--- src/rtl/planificador_pkg.sv ---
// Shared definitions for the line-buffer sequencer: FSM state encoding and FIFO geometry.
package planificador_pkg;

   localparam int FIFO_DEPTH = 256;

   typedef logic [2:0] state_t;

   localparam state_t IDLE  = 3'd0;
   localparam state_t FILL  = 3'd1;
   localparam state_t RUN   = 3'd2;
   localparam state_t FLUSH = 3'd3;
   localparam state_t DONE  = 3'd4;

endpackage

--- src/rtl/planificador_buffers_if.sv ---
// Pixel-stream handshake plus FIFO-chain control bundle for planificador_buffers.
// Handshake: a pixel transfers on a rising clk edge when pixel_valid & pixel_ready are both 1;
// pixel_valid may not depend on pixel_ready, and fifo_write_req/fifo_read_req mark exactly those edges.
interface planificador_buffers_if #(
   parameter int ROWS = 3
);
   logic            pixel_valid;
   logic            pixel_ready;
   logic [ROWS-2:0] fifo_full;
   logic [ROWS-2:0] fifo_empty;
   logic            fifo_write_req;
   logic            fifo_read_req;
   logic [ROWS-2:0] fifo_write_en;
   logic [ROWS-2:0] fifo_read_en;
   logic            fifo_clear;

   // Environment side: pixel source and FIFO chain
   modport master (
      output pixel_valid, fifo_full, fifo_empty,
      input  pixel_ready, fifo_write_req, fifo_read_req,
             fifo_write_en, fifo_read_en, fifo_clear
   );

   // Sequencer side
   modport slave (
      input  pixel_valid, fifo_full, fifo_empty,
      output pixel_ready, fifo_write_req, fifo_read_req,
             fifo_write_en, fifo_read_en, fifo_clear
   );
endinterface

--- src/rtl/planificador_buffers_contador.sv ---
// contador_modulo: modulo-N counter with enable, synchronous clear and a wrap strobe.
module contador_modulo #(
   parameter int N = 256,
   parameter int W = 9
) (
   input  logic         clk,
   input  logic         reset,
   input  logic         en,
   input  logic         clr,
   output logic [W-1:0] count,
   output logic         wrap
);
   assign wrap = en & (count == W'(N - 1));

   always_ff @(posedge clk or negedge reset) begin
      if (!reset)      count <= '0;
      else if (clr)    count <= '0;
      else if (wrap)   count <= '0;
      else if (en)     count <= count + W'(1);
   end
endmodule

--- src/rtl/planificador_buffers.sv ---
// planificador_buffers: sequences a ROWS-1 deep line-FIFO cascade from a raster pixel stream.
// Optional PLANIFICADOR_BUFFERS_CHECK_EN adds a sticky err output for FIFO over/underflow on accept.
module planificador_buffers
   import planificador_pkg::*;
#(
   parameter int IMG_WIDTH  = 256,
   parameter int IMG_HEIGHT = 256,
   parameter int ROWS       = 3,
   parameter int CNT_BITS   = 9
) (
   input  logic                clk,
   input  logic                reset,
   input  logic                start,
   planificador_buffers_if.slave bus,
   output logic                window_valid,
   output logic [CNT_BITS-1:0] col_cnt,
   output logic [CNT_BITS-1:0] row_cnt,
   output logic                busy,
   output logic                done,
`ifdef PLANIFICADOR_BUFFERS_CHECK_EN
   output logic                err,
`endif
   output state_t              state_dbg
);
   state_t state, next_state;
   logic   streaming, accept, col_wrap, last_px, cnt_clr;

   assign streaming = (state == FILL) || (state == RUN);
   assign accept    = bus.pixel_valid & streaming;
   assign cnt_clr   = (state == DONE);
   assign state_dbg = state;

   contador_modulo #(.N(IMG_WIDTH), .W(CNT_BITS)) u_col (
      .clk(clk), .reset(reset), .en(accept), .clr(cnt_clr),
      .count(col_cnt), .wrap(col_wrap)
   );

   // Row wraps only on the very last pixel of the frame
   contador_modulo #(.N(IMG_HEIGHT), .W(CNT_BITS)) u_row (
      .clk(clk), .reset(reset), .en(accept & col_wrap), .clr(cnt_clr),
      .count(row_cnt), .wrap(last_px)
   );

   always_ff @(posedge clk or negedge reset) begin
      if (!reset) state <= IDLE;
      else        state <= next_state;
   end

   always_comb begin
      next_state = state;
      case (state)
         IDLE:  if (start) next_state = FILL;
         FILL:  if (last_px) next_state = FLUSH;
                else if (accept && col_wrap && row_cnt == CNT_BITS'(ROWS - 2)) next_state = RUN;
         RUN:   if (last_px) next_state = FLUSH;
         FLUSH: next_state = DONE;
         DONE:  next_state = IDLE;
         default: next_state = IDLE;
      endcase
   end

   // Masks decode the registered row counter, so they switch on the same edge as the row wrap
   always_comb begin
      bus.pixel_ready    = streaming;
      bus.fifo_write_req = accept;
      bus.fifo_read_req  = accept;
      bus.fifo_write_en  = '0;
      bus.fifo_read_en   = '0;
      bus.fifo_clear     = (state == FLUSH);
      busy               = (state != IDLE);
      done               = (state == DONE);
      if (streaming) begin
         for (int k = 0; k < ROWS - 1; k++) begin
            bus.fifo_write_en[k] = (row_cnt >= CNT_BITS'(k));
            bus.fifo_read_en[k]  = (row_cnt >= CNT_BITS'(k + 1));
         end
      end
   end

   // Registered to line up with the one-cycle read latency of the FIFO outputs
   always_ff @(posedge clk or negedge reset) begin
      if (!reset) window_valid <= 1'b0;
      else        window_valid <= accept && (row_cnt >= CNT_BITS'(ROWS - 1))
                                         && (col_cnt >= CNT_BITS'(ROWS - 1));
   end

`ifdef PLANIFICADOR_BUFFERS_CHECK_EN
   always_ff @(posedge clk or negedge reset) begin
      if (!reset) err <= 1'b0;
      else if (accept && ((|(bus.fifo_full & bus.fifo_write_en)) ||
                          (|(bus.fifo_empty & bus.fifo_read_en))))
         err <= 1'b1;
   end
`endif
endmodule
--- src/flat_wrapper.sv ---
// flat-port wrapper written by rule: the top's interface ports become plain ports
module planificador_buffers_flat import planificador_pkg::*;
#(
   parameter int IMG_WIDTH  = 256,
   parameter int IMG_HEIGHT = 256,
   parameter int ROWS       = 3,
   parameter int CNT_BITS   = 9
)
  (clk, reset, start, window_valid, col_cnt, row_cnt, busy, done, state_dbg, bus_pixel_valid, bus_fifo_full, bus_fifo_empty, bus_pixel_ready, bus_fifo_write_req, bus_fifo_read_req, bus_fifo_write_en, bus_fifo_read_en, bus_fifo_clear);
  planificador_buffers_if #(.ROWS(ROWS)) bus_i ();
  input  logic clk;
  input  logic reset;
  input  logic start;
  output logic window_valid;
  output logic [CNT_BITS-1:0] col_cnt;
  output logic [CNT_BITS-1:0] row_cnt;
  output logic busy;
  output logic done;
  output state_t state_dbg;
  input wire logic [$bits(bus_i.pixel_valid)-1:0] bus_pixel_valid;
  input wire logic [$bits(bus_i.fifo_full)-1:0] bus_fifo_full;
  input wire logic [$bits(bus_i.fifo_empty)-1:0] bus_fifo_empty;
  output wire logic [$bits(bus_i.pixel_ready)-1:0] bus_pixel_ready;
  output wire logic [$bits(bus_i.fifo_write_req)-1:0] bus_fifo_write_req;
  output wire logic [$bits(bus_i.fifo_read_req)-1:0] bus_fifo_read_req;
  output wire logic [$bits(bus_i.fifo_write_en)-1:0] bus_fifo_write_en;
  output wire logic [$bits(bus_i.fifo_read_en)-1:0] bus_fifo_read_en;
  output wire logic [$bits(bus_i.fifo_clear)-1:0] bus_fifo_clear;
  assign bus_i.pixel_valid = bus_pixel_valid;
  assign bus_i.fifo_full = bus_fifo_full;
  assign bus_i.fifo_empty = bus_fifo_empty;
  assign bus_pixel_ready = bus_i.pixel_ready;
  assign bus_fifo_write_req = bus_i.fifo_write_req;
  assign bus_fifo_read_req = bus_i.fifo_read_req;
  assign bus_fifo_write_en = bus_i.fifo_write_en;
  assign bus_fifo_read_en = bus_i.fifo_read_en;
  assign bus_fifo_clear = bus_i.fifo_clear;
  planificador_buffers #(.IMG_WIDTH(IMG_WIDTH), .IMG_HEIGHT(IMG_HEIGHT), .ROWS(ROWS), .CNT_BITS(CNT_BITS)) u_core (.clk(clk), .reset(reset), .start(start), .bus(bus_i), .window_valid(window_valid), .col_cnt(col_cnt), .row_cnt(row_cnt), .busy(busy), .done(done), .state_dbg(state_dbg));
endmodule
--- config.mk ---
export PLATFORM = asap7
export DESIGN_NAME = planificador_buffers_flat
export DESIGN_NICKNAME = d
export VERILOG_FILES = /design/src/rtl/planificador_pkg.sv /design/src/rtl/planificador_buffers_if.sv /design/src/rtl/planificador_buffers_contador.sv /design/src/rtl/planificador_buffers.sv /design/src/flat_wrapper.sv
export SDC_FILE = /design/constraint.sdc
export NUM_CORES = 1
export LEC_CHECK = 0
export BUFFER_PORTS_ARGS = -buffer_cell BUFx2_ASAP7_75t_R
export CAP_MARGIN = 10
export CORE_UTILIZATION = 30
export CORNER = BC
export CTS_CLUSTER_DIAMETER = 5
export DETAILED_ROUTE_END_ITERATION = 8
export SETUP_SLACK_MARGIN = 15.0
export SKIP_CTS_REPAIR_TIMING = 1
export SLEW_MARGIN = 30
export SYNTH_ARGS = -nofsm -noshare
export SYNTH_HDL_FRONTEND = slang
export SYNTH_SLANG_ARGS = --single-unit
export TNS_END_PERCENT = 20
--- constraint.sdc ---
# times in ps, capacitances in fF
create_clock -name clk -period 251 [get_ports clk]
set_input_delay 50.2 -clock clk [delete_from_list [all_inputs] [get_ports clk]]
set_output_delay 50.2 -clock clk [all_outputs]
set_load 2 [all_outputs]
# ---- Word-level counts from Yosys, hierarchy flattened
# Cells that the tools add are included.
dict set report op_classes {
  n_eq_ne 10
  reduce_logical 10
  order_cmp 3
  add_sub_neg 2
  mux 13
  bitwise 4
}
# cell n
set ops {}
lappend ops {{9-bit 2-to-1 mux} 6}
lappend ops {{9-bit by 1-bit adder with 9-bit output (second input constant)} 2}
lappend ops {{9-bit by 8-bit equality test with 1-bit output (second input constant)} 2}
lappend ops {{9-bit by 2-bit >= comparator with 1-bit output (second input constant)} 2}
lappend ops {{3-bit 2-to-1 mux} 4}
lappend ops {{3-bit one-hot mux with 4 select lines} 1}
lappend ops {{9-bit by 1-bit equality test with 1-bit output (second input constant)} 1}
lappend ops {{9-bit by 1-bit >= comparator with 1-bit output (second input constant)} 1}
lappend ops {{3-bit nonzero test} 3}
lappend ops {{3-bit by 2-bit equality test with 1-bit output (second input constant)} 2}
lappend ops {{1-bit AND} 4}
lappend ops {{1-bit logical AND} 4}
lappend ops {{2-bit 2-to-1 mux} 2}
lappend ops {{3-bit by 1-bit equality test with 1-bit output (second input constant)} 1}
lappend ops {{3-bit equality test (second input constant)} 1}
lappend ops {{3-bit logical NOT} 1}
lappend ops {{3-bit by 2-bit != test with 1-bit output (second input constant)} 1}
lappend ops {{3-bit AND reduction} 1}
lappend ops {{2-bit by 1-bit != test with 1-bit output (second input constant)} 1}
lappend ops {{2-bit != test (second input constant)} 1}
lappend ops {{1-bit logical OR} 1}
dict set report totals {
  elab_cells 46
  output_inout_bits 32
  register_bits 22
}

# ---- Depth between registers and ports, before layout
# Gate-level depths: netlist of the first run.
dict set report logic_depth {
  ltp_word 9
  mapped_depth 7
  ltp_nobuf 5
}

# ---- Modules after synthesis
# From an unflattened synthesis of the first run, not the netlist that was laid out.
dict set report hier_totals {
  cells_unflattened 159
  area_unflattened_um2 21.360
}
# mod area_per_inst_um2 cells_per_inst n_inst
set modules_own_cells {}
lappend modules_own_cells {contador_modulo 8.311 59 2}
lappend modules_own_cells {planificador_buffers 4.738 41 1}

# ---- Worst setup path before layout of the first run
# Ideal clock, no wire load.
dict set report synth_path {
  kind {register to output}
  startpoint {register u_core.state[1], in the netlist u_core.state_dbg[1]}
  endpoint {output port bus_fifo_write_en[1]}
  t_arrival_ps 167.2
  stages_incl_launch_ff 7
  path_slack_ps 33.6
  required_ps 200.8
  cell_sequence {DFFASRHQNx1 BUFx2 XOR2x2 AND2x2 AND2x2 AO21x1 BUFx2}
}
dict set report synth_via {
  elab_chain_len 3
  word_cells_on_any_way 4
  classes_between {eq/ne: 2; mux: 1; reduce/logical: 1}
}
# element line
set synth_rtl {}
lappend synth_rtl {{start, declared} planificador_buffers.sv:25} ;# state_t state, next_state;
lappend synth_rtl {{start signal, assigned} planificador_buffers.sv:46} ;# else state <= next_state;
lappend synth_rtl {{3-bit by 1-bit equality test with 1-bit output or 3-bit by 2-bit equality test with 1-bit output (tied branches)} planificador_buffers.sv:28} ;# assign streaming = (state == FILL) || (state == RUN);
lappend synth_rtl {{1-bit logical OR *} planificador_buffers.sv:28}
lappend synth_rtl {{named net bus_pixel_ready} flat_wrapper.sv:23} ;# output wire logic [$bits(bus_i.pixel_ready)-1:0] bus_pixel_ready;
lappend synth_rtl {{2-bit 2-to-1 mux *} planificador_buffers.sv:72} ;# if (streaming) begin
lappend synth_rtl {{end, declared} flat_wrapper.sv:26} ;# output wire logic [$bits(bus_i.fifo_write_en)-1:0] bus_fifo_write_en;
# The timed path passes the listed nets; every way through them passes the cells marked *.

# ---- Worst setup path after layout of the first run
dict set report layout_path {
  startpoint {register u_core.u_row.count[3]}
  endpoint {output port bus_fifo_write_en[1]}
}
dict set report layout_via {
  elab_chain_len 2
}
# element line
set layout_rtl {}
lappend layout_rtl {{start, declared} planificador_buffers_contador.sv:10} ;# output logic [W-1:0] count,
lappend layout_rtl {{start signal, assigned} planificador_buffers_contador.sv:19} ;# else if (en) count <= count + W'(1);
lappend layout_rtl {{9-bit by 1-bit >= comparator with 1-bit output} planificador_buffers.sv:74} ;# bus.fifo_write_en[k] = (row_cnt >= CNT_BITS'(k));
lappend layout_rtl {{2-bit 2-to-1 mux} planificador_buffers.sv:72}
# Every way passes these cells.

==> impl_results.md, run 1 <==
* Status: complete, no violations
* Slew margin rel. at 77.41%
* Worst slack at placement at 32.59 ps
* Routed length per placed instance at 1.502 µm
* Final #Nets at 216
* TritonRoute pass-1 iters at 2
* PortBufs at 35
* Drt first-iter violations at 28
* RSZ-0062 raised after global routing: yes
* CTS clock-pin slew for the worst setup and hold paths at 29 ps
* RD Place Congestion at 0.5094
* M4 wire length at 37 µm
* Setup TNS at 0 ps
* Largest net degree at the start of global routing at 23
* Fraction of layout cells with a size suffix above 1 at 39.13%
* R2r endpoint: u_core.u_row.count[4]
* Mapped Area at 19.30 µm²
* Crit. End Element: primary output
* Netlist cell types at 24
* M3 WL post-DR at 185 µm
* DIE HEIGHT at 10.02 µm
* Worst-Skew Late Latency at 36 ps
* Htree depth at 1
* Final Cycle Share at 92.16%
* Final Hold Viols at 0
* WS Path Type: reg2out
* Worst-Margin Slew at 72.30 ps
* Final ANT Viol Nets at 0
* Final hold slack at 20.43 ps
* Flop2flop setup slack at 26 ps
* Final setup viols at 0
* CTS Buf Count at 3
* GR Overflow Total at 0
* CP required at 201 ps
* Worst Setup SP: u_core.u_row.count[3]
* Leak at 0.01383 µW
* Worst Path Max Fanout at 6
* Top cells by area, synth: DFFASRHQNx1 (43%), XNOR2x2 (6.6%), INVx1 (5.7%)
* Commonest non-fill, non-tap cell in the layout: BUFx2
* Max cap viols at 0
* Most area-hungry cell type in the Yosys netlist: DFFASRHQNx1
* Root Driver: BUFx2
* CTS Buffer Depth at 2
* Post-detail-place hpwl at 306.5 µm
* Die area at 100.4 µm²
* Maximum VDD drop at 3.254 mV
* Ys Warns at 1
* Critical path arrival at 181 ps
* FF-to-FF path depth at 5
* Worst hold path class: in2async
* Syn Area/Cell at 0.1331 µm²
* Via density at 5.430
* Clock Sink Count at 22
* First-pass GRT wire length at 634 µm
* Slew Limit Fails at 0
* Initial core utilization at 30.85%
* Power Density at 18580 nW/µm²
* Minimum clock period after layout at 231.3 ps
* I/O pins at 40
* Reg2reg start: u_core.u_col.count[6]
* CP startpoint kind: flop
* DRT M2 WL at 162 µm
* Max Clock Freq at 4323 MHz
* DIE WIDTH at 10.02 µm
* Ant diodes at 0
* DR vias at 1439
* Post-Synthesis Cells at 145
* Setup ws final at 19.67 ps
* Register bit total from synthesis at 22
* Sequential area share after synthesis at 43.20%
* Number of global-route vias before repair at 1350
* Core ar. at 62.58 µm²
* Top layer in use: M5
* Gr usage total at 4.921%
* Core Rows at 29
* CTS tree: done
* Yosys top cell area share at 43.20%
* Final clock skew at 3.359 ps
* Most frequent cells in the layout: BUFx2 (36), INVx1 (25), DFFASRHQNx1 (22), TIEHIx1 (22), BUFx3 (15)
* Routed WL at 398 µm
* Area growth from synthesis to layout at 30.89%
* Post-route DRC at 0
## synth_stat cells (all sizes together)
master / number
NOR3: 1
INV: 25
OR3: 9
OR5: 3
BUF: 11
OR2: 3
AO21: 4
OA21: 3
NOR2: 3
TIEHI: 1
OAI21: 5
OAI22: 1
AND3: 12
XNOR2: 8
AND2: 10
DFFASRHQN: 22
OA211: 2
AO31: 1
OR4: 9
XOR2: 1
NAND2: 9
AND4: 2
## registers in the layout, summed over array words and instances, names as in the netlist
signal               count
u_core.u_col.count       9
u_core.u_row.count       9
u_core.state_dbg         3
u_core.window_valid      1
## how the worst max path moves through the flow
stage | to | slack, ps
after floorplan | bus_fifo_write_en[1] | 34
after global placement | u_core.u_row.count[4] | 32
after detailed placement | u_core.u_row.count[4] | 33
after CTS | bus_fifo_write_en[1] | 10
after global routing | bus_fifo_read_en[0] | 13
final | bus_fifo_write_en[1] | 20
## routing by layer
| layer | global-route usage, % | vias up |
|---|---|---|
| M3 | 9.554 | 75 |
| M6 | 0 | 0 |
| M5 | 1.362 | 0 |
| M7 | 0 | - |
| M1 | - | 572 |
| M2 | 11.07 | 775 |
| M4 | 2.041 | 17 |
## power breakdown
group / switching (µW) / internal [µW] / leakage, µW / total (µW)
logic: 121 / 132 / 0.0112 / 253
clock network: 40.8 / 34.3 / 0.000283 / 75.1
registers: 17.1 / 124 / 0.00233 / 141
## cell type report
class,instances,area [µm²]
tap,58,1.691
clock buffer,4,0.3937
timing repair buffer,48,3.718
sequential,22,8.340
inverter,25,1.094
fill,357,37.31
tie,22,0.9623
multi-input combinational,86,9.069
## cells by family (layout without fill, tap and decap cells)
logic type      after synthesis  count (layout)  share of synthesized area (%)
compound gates               16              16                          9.592
buf+inv                      36              77                          9.894
xor+xnor                      9               9                          7.477
flops                        22              22                          43.20
other cells                   1              22                         0.2266
simple gates                 61              61                          29.61
## worst max-delay path, cell delays in order (launching register included)
cell,delay [ps]
DFFASRHQNx1,58
AND4x1,26
NAND2x1,8
AND2x2,17
AO21x1,19
BUFx3,16
## through the flow
stage | total power, µW | area (µm²) | instances | util [%]
finish | 469.5 | 25.27 | 265 | 40.38
global route | 488.2 | 25.27 | 265 | 40.38
CTS | 459.4 | 24.57 | 258 | 39.26
detailed placement | 385.1 | 24.17 | 254 | 38.63
global placement | 383.0 | 24.17 | 254 | 38.63
floorplan | 318.2 | 20.22 | 166 | -
(Power assumes the default switching activity.)
==> inputs of run 2 (changes only) <==
==> constraint.sdc (replaced) <==
# times in ps, capacitances in fF
create_clock -name clk -period 220 [get_ports clk]
set_input_delay 44 -clock clk [delete_from_list [all_inputs] [get_ports clk]]
set_output_delay 44 -clock clk [all_outputs]
set_load 2 [all_outputs]
==> impl_results.md, run 2 (synthesis gave the netlist of run 1 again) <==
* Max cap viols at 0 (unchanged)
* Final Hold Viols at 0 (unchanged)
* Worst-Skew Late Latency at 35 ps (about the same)
* Leak at 0.01543 µW (+12%)
* FF+latch area at 8.340 µm² (unchanged)
* Area growth from synthesis to layout at 36.63%
* Violated checks: negative setup slack
* Fraction of layout cells with a size suffix above 1 at 44.86% (+5.7 points)
* Htree depth at 1 (unchanged)
* Setup TNS at -9.793 ps (-9.793 ps)
* CTS Buffer Depth at 2 (unchanged)
* Max Clock Freq at 4453 MHz
* Slew Limit Fails at 0 (unchanged)
* Worst-Margin Slew at 72.59 ps (+0.2958 ps)
* CTS clock-pin slew for the worst setup and hold paths at 26 ps (-3 ps)
* Final ANT Viol Nets at 0 (unchanged)
* DIE HEIGHT at 10.02 µm (unchanged)
* FILL cells at 363 (+1.7%)
* Power Density at 21320 nW/µm² (+15%)
* Commonest non-fill, non-tap cell in the layout: BUFx2
* Most frequent cells in the layout: BUFx2 (32), BUFx3 (24), DFFASRHQNx1 (22), TIEHIx1 (22), INVx1 (21)
* Post-route DRC at 0 (unchanged)
* RSZ-0062 raised after global routing: yes
* FF-to-FF path depth at 5 (unchanged)
* Final hold slack at 15.65 ps (-4.780 ps)
* Status: complete, but fails checks
* CTS Buf Count at 3 (unchanged)
* Slew margin rel. at 77.31% (-0.092 points)
* Setup ws final at -4.575 ps (-24.24 ps)
* Initial core utilization at 30.85% (unchanged)
* Most used cell, CP: BUFx3
* Final Cycle Share at 102.1%
* Number of global-route vias before repair at 1372 (+1.6%)
* Reg2reg start: u_core.u_col.count[6]
* Gr usage total at 4.907% (-0.014 points)
* Flop2flop setup slack at 11 ps (-15 ps)
* CTS tree: done
* Via density at 5.585 (+2.8%)
* Largest net degree at the start of global routing at 23 (unchanged)
* Final clock skew at 2.852 ps (-0.5066 ps)
* Core Rows at 29 (unchanged)
* Max incr delay on CP at 52 ps (-7 ps)
* Crit-path slowest cell: DFFASRHQNx1
* Drt first-iter violations at 16 (-43%)
* WS Path Type: reg2out
* R2r endpoint: u_core.u_row.count[4]
* First-pass GRT wire length at 630 µm (-0.63%)
* Core ar. at 62.58 µm² (unchanged)
* Area occupied by multi-input gates at 9.317 µm² (+2.7%)
* Die area at 100.4 µm² (unchanged)
* CP startpoint kind: flop
* Design area at 26.38 µm² (+4.4%)
* Root Driver: BUFx2
* DR vias at 1519 (+5.6%)
* Clock Sink Count at 22 (unchanged)
* Final setup viols at 3 (+3)
* Pwr Total at 562.3 µW (+20%)
* TritonRoute pass-1 iters at 2 (unchanged)
* Post-detail-place hpwl at 314.4 µm (+2.6%)
* RD Place Congestion at 0.5143 (+0.96%)
* Routed WL at 405 µm (+1.8%)
* Worst hold path class: in2async
* Ant diodes at 0 (unchanged)
* PortBufs at 35 (unchanged)
* Final #Nets at 224 (+3.7%)
* Routed length per placed instance at 1.489 µm (-0.86%)
* GR Overflow Total at 0 (unchanged)
* Worst Path Max Fanout at 5 (-1)
* Crit path cell chain: XOR2x2 > AND2x4 > BUFx3 > AO21x1 > BUFx3
* Critical path arrival at 181 ps (about the same)
* Maximum VDD drop at 4.305 mV (+32%)
* DIE WIDTH at 10.02 µm (unchanged)
* Crit. End Element: primary output
* Post-DP Area at 24.84 µm² (+2.8%)
* I/O pins at 40 (unchanged)
* CP required at 176 ps (-25 ps)
* Minimum clock period after layout at 224.6 ps
* Final core utilization at 42.15% (+1.8 points)
==> run 2: cell type report <==
cell class                      instances  share of cell area [%]
Multi-Input combinational cell         86                   35.32
Sequential cell                        22                   31.62
Timing Repair Buffer                   56                   17.63
Tap cell                               58                   6.412
Inverter                               25                   4.533
Tie cell                               22                   3.648
Clock buffer                            3                  0.8292
==> run 2: worst max path at each step <==
stage / start / end / slack [ps]
after floorplan: u_core.u_col.count[4] / u_core.u_row.count[4] / 10
after global placement: u_core.u_col.count[0] / u_core.state_dbg[0] / 13
after detailed placement: u_core.u_col.count[0] / u_core.u_row.count[4] / 14
after CTS: u_core.state_dbg[0] / bus_fifo_read_en[0] / -14
after global routing: u_core.state_dbg[0] / bus_fifo_read_en[0] / -10
final: u_core.state_dbg[0] / bus_fifo_read_en[0] / -5
==> run 2: metrics by stage <==
stage,std cells,setup slack (ps)
6_report,272,-4.575
5_1_grt,272,-10.25
4_1_cts,264,-14.09
3_5_place_dp,261,13.61
3_3_place_gp,261,12.62
2_1_floorplan,166,10.38
==> run 2: critical path: cells and delay by family (launching register included) <==
kind	cells	cell delay, ps
flops	1	52
compound gates	1	15
xor+xnor	1	32
simple gates	1	17
buf+inv	2	28
==> run 2: routing by layer <==
layer	wire, µm	GRT usage [%]	up-vias
M2	164	11.03	837
M4	35	2.204	21
M7	0	0	-
M1	-	-	587
M3	192	9.617	74
M5	12	1.064	0
M6	0	0	0
==> run 2: report_power, final <==
part | total (µW) | internal, µW | switching (µW)
sequential | 159 | 141 | 17.5
combinational | 340 | 187 | 153
clock | 63.1 | 18.7 | 44.3
total | 562 | 348 | 215
==> inputs of run 3 (changes only) <==
--- a/config.mk
+++ b/config.mk
@@ -6,11 +6,11 @@
 export NUM_CORES = 1
 export LEC_CHECK = 0
 export BUFFER_PORTS_ARGS = -buffer_cell BUFx2_ASAP7_75t_R
-export CAP_MARGIN = 10
 export CORE_UTILIZATION = 30
 export CORNER = BC
 export CTS_CLUSTER_DIAMETER = 5
 export DETAILED_ROUTE_END_ITERATION = 8
+export GPL_TIMING_DRIVEN = 0
 export SETUP_SLACK_MARGIN = 15.0
 export SKIP_CTS_REPAIR_TIMING = 1
 export SLEW_MARGIN = 30
==> constraint.sdc (replaced) <==
# times in ps, capacitances in fF
create_clock -name clk -period 237 [get_ports clk]
set_input_delay 47.4 -clock clk [delete_from_list [all_inputs] [get_ports clk]]
set_output_delay 47.4 -clock clk [all_outputs]
set_load 2 [all_outputs]
==> impl_results.md, run 3 (synthesis gave the netlist of run 1 again) <==
* CTS Buf Count at 3 (unchanged)
* CTS clock-pin slew for the worst setup and hold paths at 29 ps (+3 ps)
* Leak at 0.01536 µW (-0.41%)
* Root Driver: BUFx2
* R2r endpoint: u_core.u_row.count[4]
* Final Hold Viols at 0 (unchanged)
* Worst slack at placement at 9.508 ps (-4.107 ps)
* Minimum clock period after layout at 238.7 ps
* Worst-Margin Slew at 74.69 ps (+2.097 ps)
* WS Path Type: reg2out
* Max Clock Freq at 4189 MHz
* Via density at 5.588 (about the same)
* FILL cells at 370 (+1.9%)
* Comb pwr share at 57.9% (-2.6 points)
* Post-route DRC at 0 (unchanged)
* I/O pins at 40 (unchanged)
* Maximum VDD drop at 3.686 mV (-14%)
* Clock Sink Count at 22 (unchanged)
* Slew margin rel. at 76.66% (-0.66 points)
* Final ANT Viol Nets at 0 (unchanged)
* DIE HEIGHT at 10.02 µm (unchanged)
* Gr usage total at 4.921% (+0.014 points)
* CTS tree: done
* Max cap viols at 0 (unchanged)
* Largest net degree at the start of global routing at 23 (unchanged)
* FF+latch area at 8.340 µm² (unchanged)
* Crit. End Element: primary output
* Switching Share at 38.53% (+0.34 points)
* Critical Path End: bus_fifo_write_en[1]
* PortBufs at 35 (unchanged)
* Core Rows at 29 (unchanged)
* FF-to-FF path depth at 6 (+1)
* Internal power at 319.7 µW (-8.0%)
* TritonRoute pass-1 iters at 2 (unchanged)
* Number of global-route vias before repair at 1356 (-1.2%)
* CTS Buffer Depth at 2 (unchanged)
* RSZ-0062 raised after global routing: yes
* Design area at 26.48 µm² (+0.39%)
* Initial core utilization at 30.85% (unchanged)
* DIE WIDTH at 10.02 µm (unchanged)
* Most frequent cells in the layout: BUFx2 (40), INVx1 (24), DFFASRHQNx1 (22), TIEHIx1 (22), BUFx3 (20)
* Final clock skew at 3.340 ps (+0.4874 ps)
* DR vias at 1548 (+1.9%)
* Area growth from synthesis to layout at 37.16%
* Worst Path Max Fanout at 4 (-1)
* Pwr Total at 520.1 µW (-7.5%)
* Sequential share of power at 29.3% (+1.0 points)
* Slew Limit Fails at 0 (unchanged)
* Reg2reg start: u_core.u_col.count[4]
* First-pass GRT wire length at 629 µm (-0.16%)
* Post-DP Area at 24.47 µm² (-1.5%)
* Flop2flop setup slack at 14 ps (+3 ps)
* Worst hold path class: in2async
* Routed length per placed instance at 1.462 µm (-1.8%)
* CP required at 190 ps (+14 ps)
* Clk pwr share at 12.8% (+1.6 points)
* Fraction of layout cells with a size suffix above 1 at 43.84% (-1.0 points)
* Setup ws final at -1.723 ps (+2.852 ps)
* RD Place Congestion at 0.5063 (-1.6%)
* Status: complete, but fails checks
* Worst-Skew Late Latency at 36 ps (about the same)
* Htree depth at 1 (unchanged)
* Worst Setup SP: u_core.state_dbg[0]
* Commonest non-fill, non-tap cell in the layout: BUFx2
* NetSw at 200.4 µW (-6.7%)
* Area occupied by multi-input gates at 9.200 µm² (-1.3%)
* Die area at 100.4 µm² (unchanged)
* Final Cycle Share at 100.7%
* Violated checks: negative setup slack
* Ant diodes at 0 (unchanged)
* Critical path arrival at 191 ps (+11 ps)
* Routed WL at 405 µm (unchanged)
* Post-detail-place hpwl at 301.1 µm (-4.2%)
* GR Overflow Total at 0 (unchanged)
* Core ar. at 62.58 µm² (unchanged)
* Drt first-iter violations at 35 (+19)
* Final setup viols at 1 (-2)
* Power Density at 19640 nW/µm² (-7.9%)
* CP startpoint kind: flop
* Final #Nets at 228 (+1.8%)
run 3: critical path: stages (launching register included):
cell and delay, ps:
DFFASRHQNx1 43, BUFx3 17, XOR2x2 26, AND2x4 16, AND2x4 14, AO21x1 13, BUFx3 14, BUFx6f 11
run 3: worst min path at each step:
stage	endpoint	slack [ps]
4_1_cts	u_core.window_valid	17
3_5_place_dp	u_core.u_col.count[8]	40
2_1_floorplan	u_core.state_dbg[0]	30
3_3_place_gp	u_core.u_col.count[8]	40
6_report	u_core.window_valid	16
5_1_grt	u_core.window_valid	15
run 3: area by class of cell:
type,instances,area share (%)
clock inverter,1,0.2753
sequential,22,31.50
clock buffer,3,0.8260
tie,22,3.634
tap,58,6.388
multi-input combinational,86,34.75
buffer,11,3.579
inverter,25,4.185
timing repair buffer,49,14.87
run 3: power by group through the flow:
| stage | Sequential [µW] | Clock [µW] | Combinational [µW] |
|---|---|---|---|
| 5_1_grt | 154 | 71.1 | 313 |
| 2_1_floorplan | 153 | 0 | 184 |
| 6_report | 152 | 66.6 | 301 |
| 3_3_place_gp | 155 | 0 | 250 |
| 3_5_place_dp | 155 | 0 | 251 |
| 4_1_cts | 152 | 67.0 | 251 |
run 3: per-layer routing:
metal  vias up  wire, µm  global-route usage (%)
M1         596         -                       -
M2         838       165                   11.40
M3          97       181                   8.894
M4          17        46                   2.163
M5           0        11                   1.745
M6           0         0                       0
M7           -         0                       0
run 3: per-stage QoR:
| step | hold WS [ps] | utilization (%) | cells | TNS (ps) |
|---|---|---|---|---|
| after global placement | 39.73 | 39.10 | 259 | 0 |
| final | 15.98 | 42.31 | 277 | -1.723 |
| after floorplan | 30.50 | - | 166 | 0 |
| after global routing | 15.50 | 42.31 | 277 | -9.783 |
| after CTS | 17.02 | 39.56 | 263 | -49.65 |
| after detailed placement | 40.31 | 39.10 | 259 | 0 |
